[config.mk]
export PLATFORM = asap7
export DESIGN_NAME = oled_spi_arbiter
export DESIGN_NICKNAME = d
export VERILOG_FILES = /design/src/rtl/oled_spi_arbiter.sv
export SDC_FILE = /design/constraint.sdc
export NUM_CORES = 1
export LEC_CHECK = 0
export BUFFER_PORTS_ARGS = -buffer_cell BUFx2_ASAP7_75t_R
export CORE_ASPECT_RATIO = 1.75
export CORE_MARGIN = 1
export CORE_UTILIZATION = 48
export CORNER = BC
export CTS_CLUSTER_SIZE = 14
export DETAILED_ROUTE_END_ITERATION = 8
export PLACE_DENSITY = 0.81
export SLEW_MARGIN = 20
export SYNTH_ARGS = -nofsm -noshare
export SYNTH_HDL_FRONTEND = slang
export SYNTH_SLANG_ARGS = --single-unit
[constraint.sdc]
# times in ps, capacitances in fF
create_clock -name CLK -period 190 [get_ports CLK]
set_input_delay 0 -clock CLK [delete_from_list [all_inputs] [get_ports CLK]]
set_output_delay 0 -clock CLK [all_outputs]
set_load 1 [all_outputs]
[src/rtl/oled_spi_arbiter.sv]
// oled_spi_arbiter: round-robin arbiter for three byte-stream requesters
// sharing a single write-only OLED SPI link (CS/SCLK/SDIN/DC). The owner
// keeps the bus, non-preemptively, until it drops its REQ between bytes.
module oled_spi_arbiter #(
  parameter int SCLK_HALF = 8
) (
  input  logic        CLK,
  input  logic        RST,
  input  logic [2:0]  REQ,
  output logic [2:0]  GNT,
  input  logic [2:0]  VALID,
  output logic [2:0]  RDY,
  input  logic [23:0] DATA_IN,
  input  logic [2:0]  DC_IN,
  output logic        CS,
  output logic        SCLK,
  output logic        SDIN,
  output logic        DC,
  output logic        BUSY
);

  typedef enum logic [1:0] {IDLE, WAIT_BYTE, SHIFT, RELEASE} state_t;

  // Last index of a half period; the counter is 8 bits wide and stops here,
  // so it never exceeds its width even at SCLK_HALF = 255.
  localparam logic [7:0] HALF_LAST = 8'(SCLK_HALF - 1);

  state_t     state;
  logic [1:0] owner;      // current owner, or last owner while idle
  logic [7:0] half_cnt;   // cycles elapsed in the current SCLK half / release
  logic [2:0] bit_cnt;    // bit index within the byte, 0 = MSB
  logic [7:0] shreg;      // byte being shifted, next bit at [6]
  logic [1:0] cand0, cand1, cand2, pick;
  logic [7:0] owner_byte;

  function automatic logic [1:0] inc3(input logic [1:0] v);
    return (v == 2'd2) ? 2'd0 : v + 2'd1;
  endfunction

  // Round-robin pick: search starts just after the last owner.
  // NOTE: every always_comb output gets a value on every path, so no latch is inferred.
  always_comb begin
    cand0 = inc3(owner);
    cand1 = inc3(cand0);
    cand2 = inc3(cand1);
    if (REQ[cand0])      pick = cand0;
    else if (REQ[cand1]) pick = cand1;
    else                 pick = cand2;
    owner_byte = DATA_IN[{owner, 3'b000} +: 8];
  end

  // Control FSM with all link outputs registered.
  // NOTE: sequential state uses non-blocking assignments only, so every read sees the pre-edge value.
  always_ff @(posedge CLK) begin
    if (RST) begin
      state    <= IDLE;
      owner    <= 2'd2;
      GNT      <= '0;
      RDY      <= '0;
      CS       <= 1'b1;
      SCLK     <= 1'b1;
      SDIN     <= 1'b0;
      DC       <= 1'b0;
      BUSY     <= 1'b0;
      half_cnt <= '0;
      bit_cnt  <= '0;
      shreg    <= '0;
    end else begin
      case (state)
        IDLE: begin
          if (|REQ) begin
            owner <= pick;
            GNT   <= 3'b001 << pick;
            RDY   <= 3'b001 << pick;
            CS    <= 1'b0;
            BUSY  <= 1'b1;
            state <= WAIT_BYTE;
          end
        end
        WAIT_BYTE: begin
          if (!REQ[owner]) begin
            GNT      <= '0;
            RDY      <= '0;
            CS       <= 1'b1;
            BUSY     <= 1'b0;
            half_cnt <= '0;
            state    <= RELEASE;
          end else if (VALID[owner]) begin
            // Accept: first falling SCLK edge presents the MSB.
            shreg    <= owner_byte;
            SDIN     <= owner_byte[7];
            DC       <= DC_IN[owner];
            RDY      <= '0;
            SCLK     <= 1'b0;
            half_cnt <= '0;
            bit_cnt  <= '0;
            state    <= SHIFT;
          end
        end
        SHIFT: begin
          if (half_cnt == HALF_LAST) begin
            half_cnt <= '0;
            if (!SCLK) begin
              SCLK <= 1'b1;
            end else if (bit_cnt == 3'd7) begin
              RDY   <= GNT;
              state <= WAIT_BYTE;
            end else begin
              bit_cnt <= bit_cnt + 3'd1;
              SCLK    <= 1'b0;
              SDIN    <= shreg[6];
              shreg   <= {shreg[6:0], 1'b0};
            end
          end else begin
            half_cnt <= half_cnt + 8'd1;
          end
        end
        RELEASE: begin
          if (half_cnt == HALF_LAST) state <= IDLE;
          else                       half_cnt <= half_cnt + 8'd1;
        end
        default: state <= IDLE;
      endcase
    end
  end

endmodule

* After elaboration in Yosys (flattened, before gate mapping)
Cells that the tools add are included.
** Word-level totals
- Input bits :: 35
- Output and inout port bits :: 11
- Flip-flop bits (word level) :: 33
** Cells by class
- Magnitude comparators :: 3
- Shift-type cells :: 2
- Multiplexer cells :: 66
- $add $sub $neg :: 5
- Reductions and logical operators :: 14
- Equal/unequal tests :: 19
** Operators by type and width (count)
- $mux W7 :: 5
- $mux W3 :: 11
- $mux W8 :: 4
- $mux W2 :: 12
- $pmux W8 S3 :: 1
- $shiftx A24 B6 Y8 :: 1
- $ne A2 B2 Y1 const B :: 10
- $mux W1 :: 19
- $reduce_and A6 Y1 :: 3
- $pmux W7 S2 :: 1
- $pmux W3 S2 :: 2
- $bmux W1 S2 :: 5
- $eq A2 B2 Y1 const B :: 5
- $lt A2 B3 Y1 const B :: 3
- $pmux W3 S3 :: 1
- $reduce_and A3 Y1 :: 3
- $add A8 B1 Y8 const B :: 1
- $eq A8 B3 Y1 const B :: 1
- $pmux W1 S2 :: 4
- $pmux W2 S4 :: 1
- $add A2 B1 Y2 const B :: 3
- $reduce_bool A3 Y1 :: 2
- $reduce_and A4 Y1 :: 1
- $reduce_bool A2 Y1 :: 2
- other kinds (8) :: 8

* Longest topological paths before layout
- Word-level depth :: 11
- Depth in mapped cells :: 8
- Depth with buffers taken out :: 6

* Worst setup path after synthesis
No wires, ideal clock.
- Kind :: register to register
- Start :: register owner[0]
- End :: register shreg[2]
- Cell stages (with the launch flop) :: 9
- Library setup time :: 15.1 ps
- Arrival :: 191.3 ps
- Path slack :: -16.4 ps
- Cell sequence :: DFFHQNx1 > INVx2 > BUFx3 > AOI21x1 > OAI21x1 > AO32x2 > BUFx6f > AND5x1 > AO21x2
** On the way
- Word-level cells in the longest chain between the ends :: 4
- Elaborated cells on any way between the ends :: 11
** RTL lines
- start: declaration :: RTL line 29 : logic [1:0] owner;
- start signal: assignment :: RTL line 72 : owner <= pick;
- $shiftx A24 B6 Y8 (tied with other cells) :: RTL line 49 : owner_byte = DATA_IN[{owner, 3'b000} +: 8];
- $mux W7 (tied with other cells) :: RTL line 88 : end else if (VALID[owner]) begin
- $mux W7 or $ne A2 B2 Y1 (tied branches)
- $pmux W7 S2 or $reduce_and A6 Y1 (tied branches)
- end signal: assignment :: RTL line 90 : shreg <= owner_byte;
- end signal: assignment :: RTL line 112 : shreg <= {shreg[6:0], 1'b0};
- end: declaration :: RTL line 32 : logic [7:0] shreg;
Parallel ways exist; a longest one is shown, timed or not. The select of a mux whose other input is x is not followed.
A chain may end at the register's enable or synchronous reset.

* Worst setup path in the final report
- Start :: register owner[0]
- End :: register bit_cnt[0]
** On the way
- Word-level cells in the longest chain between the ends :: 4
- Elaborated cells on any way between the ends :: 7
** RTL lines
- $bmux W1 S2 (on tied branches) :: RTL line 88, 81
- $mux W1 (on tied branches) :: RTL line 88, 81
- $ne A2 B2 Y1 (no source line)
- $reduce_and A6 Y1 (no source line) (*)
- end signal: assignment :: RTL line 109 : bit_cnt <= bit_cnt + 3'd1;
- end: declaration :: RTL line 31 : logic [2:0] bit_cnt;
Every way passes the cells marked *; elsewhere a longest branch is shown, timed or not. The select of a mux whose other input is x is not followed.

==> metrics.cfg <==
[final_layout]
drive_gt1_share_pct=47.9
n_fill_cell=328
stdcell_area_um2=41.8
fin_cells=427
regArea_um2=9.65
layout_common_cells=BUFx2 (54), BUFx3 (39), DFFHQNx1 (31)
layout.cells.most_common=BUFx2
fin_nets=383
n_antenna_cell=0
area_growth_pct=33.1
multi_input_comb_area_um2=20.1

[power]
clkPwrFrac_pct=21.7
p_seq_share_pct=36.4
comb_power_share_pct=41.9
power.share.switching_pct=33.0
p_leak_nw=26.9
power_density_nw_per_um2=20900
p_switching_mw=0.288
ir_drop_uv=4280
cell_internal_pwr_mw=0.587

[yosys]
synth_cell_type_count=33
ys_seq_area_share_pct=30.7
postSynthAreaPerCell_um2=0.120
async_flop_share_pct=0
synth_seq_cells=33
ys.flop_type=DFFHQNx1
yosys_warnings=1
synth_fp_nets=297
netlist_instances=262
syn-cell-area_um2=31.4

[setup_path]
r2r_end=bit_cnt[0]
worstPathArrival_ps=236
endpoint_kind=register
rr_worst_depth=7
start_kind=register
crit_path_frequent_cell=AO21x1
slowest_delay_ps=53
required_ps=228
reg2reg_slack_ps=-8
cp_cell_sequence=AND2x2 > AO21x1 > AO22x2 > AO32x2 > BUFx6f > AND5x2 > AO21x1
slowest_stage=DFFHQNx2
path_max_fanout=6
startpoint=owner[0]
cp-endpoint=bit_cnt[0]
critPathKind=register to register
r2r_start=owner[0]

[routing]
routedWlPerCell_um=1.59
drc=0
wl_m3_um=391
route.m4.wl_um=46
wl_um=681
firstDrtPassIters=4
drt_iter0_markers=47
routed.top_layer=M5
drt-m2-wl_um=222
viasPerCell=6.10
ant_nets=0
vias=2603

[timing]
finalMaxSlewViolations=0
post-route-period-util_pct=104
fin_ws_ps=-8.37
clock_skew_ps=3.34
worst_pin_slew_ps=78.6
hold_viol_final=0
rsz0062_at_grt=true
setup_viol_count_final=16
post-route-min-period_ps=198
slew_headroom_pct=75.4
fmax_mhz=5040

[global_route]
grt_overflow=0
grt_max_degree=21
grt_usage_pct=8.48
grt_pass1_wl_mm=1.13
first_global_vias=2681

[floorplanning]
num_rows=39
core_area_um2=63.7
dieArea_um2=103
start_util_pct=49.3
die_y_um=12.7
num_io_pins=46
dieWidth_um=8.11

[placed_design]
gp_congestion=0.522
dp_cells=413
place_area_um2=39.7
dpl.hpwl_um=542
portBuffers=45

[min_path]
worstHoldStart=REQ[2]
min_path_type=primary input to register

[clocking]
cts_tree=built
cts_sinks=33
h-tree-depth=2
path_clk_slew_ps=24
root_buffer=BUFx2
clock_latency_ps=39
clock_path_buffers=2
cts_made_buffers=5

[outcome]
violations=negative setup slack
run_status=finished, violations left

[run]
maxCapViolCount=0

critical path: cells and delay by family, from the launching register on:
family | cells | cell delay [ps]
AOI/OAI and AO/OA | 4 | 87
buffers and inverters | 1 | 19
DFF | 1 | 53
and+or+nand+nor | 2 | 37
metrics by stage:
step | setup WS [ps] | TNS (ps) | hold slack [ps] | utilization [%] | power [mW]
final | -8.37 | -95.8 | 5.53 | 65.6 | 0.875
after global routing | -12.8 | -183 | 3.91 | 65.6 | 0.900
after CTS | -7.86 | -89.6 | 3.91 | 65.4 | 0.872
after detailed placement | -11.5 | -193 | 28.0 | 62.3 | 0.684
after global placement | -8.30 | -132 | 27.7 | 62.3 | 0.680
after floorplan | -12.5 | -133 | 17.3 | - | 0.582
per-layer routing:
layer / vias to the layer above / GRT usage [%]
M7: - / 0
M6: 0 / 0
M5: 0 / 3.42
M4: 22 / 3.14
M3: 106 / 20.2
M2: 1362 / 14.1
M1: 1113 / -
sequential cells by signal, indices dropped and copies added, names as in the netlist, 2 cells and up:
register	count
half_cnt	8
owner	2
state	2
shreg	7
GNT	3
RDY	3
bit_cnt	3
area by class of cell:
type	count	share of cell area, %
Inverter	29	3.14
Timing Repair Buffer	92	18.1
Sequential cell	33	23.1
Tap cell	78	5.45
Clock buffer	8	1.99
Multi-Input combinational cell	187	48.2
power groups by stage:
stage	logic [mW]	registers (mW)	clock network [mW]
floorplan	0.255	0.327	0
global placement	0.351	0.329	0
detailed placement	0.354	0.330	0
CTS	0.363	0.319	0.190
global route	0.381	0.320	0.198
finish	0.367	0.318	0.190
worst min path at each step:
stage | to | slack (ps) | cells past startpoint
after CTS | CS | 4 | 4
after detailed placement | GNT[0] | 28 | 3
after global routing | CS | 4 | 4
after floorplan | CS | 17 | 2
final | CS | 6 | 4
after global placement | GNT[0] | 28 | 3
timing repair:
item                       CTS  global route
hold endpoints to repair    10             0
setup endpoints to repair   22            20
setup buffers                1             0
pin swaps                   11             5
hold buffers                 4             0
resized for setup            8             2
gates cloned                 0             1
synthesized netlist by cell type, types with 2 or more instances:
| cell type | n | area share [%] |
|---|---|---|
| AND2x2 | 21 | 5.9 |
| AND3x1 | 10 | 2.8 |
| AND4x1 | 3 | 0.98 |
| AND5x1 | 10 | 3.7 |
| AO21x1 | 23 | 6.4 |
| AO21x2 | 6 | 2.0 |
| AO221x1 | 8 | 3.7 |
| AO22x1 | 3 | 1.3 |
| AO31x2 | 3 | 2.2 |
| AOI211x1 | 3 | 1.7 |
| AOI21x1 | 8 | 3.0 |
| BUFx2 | 10 | 2.3 |
| BUFx3 | 2 | 0.56 |
| DFFHQNx1 | 33 | 31 |
| INVx1 | 27 | 3.8 |
| INVx2 | 2 | 0.37 |
| NAND2x1 | 19 | 5.3 |
| NOR2x1 | 16 | 4.5 |
| OA211x2 | 5 | 1.9 |
| OA21x2 | 15 | 4.9 |
| OAI21x1 | 3 | 1.1 |
| OR2x2 | 3 | 0.84 |
| OR3x1 | 16 | 4.5 |
| OR4x1 | 3 | 0.98 |
| OR5x1 | 2 | 0.74 |
logic make-up after synthesis:
| group | Yosys count | share of synthesized area [%] |
|---|---|---|
| compound gates | 83 | 31.3 |
| simple gates | 104 | 30.6 |
| flops | 33 | 30.7 |
| buf+inv | 42 | 7.48 |
Note: power is estimated with default switching activity, not from simulation.
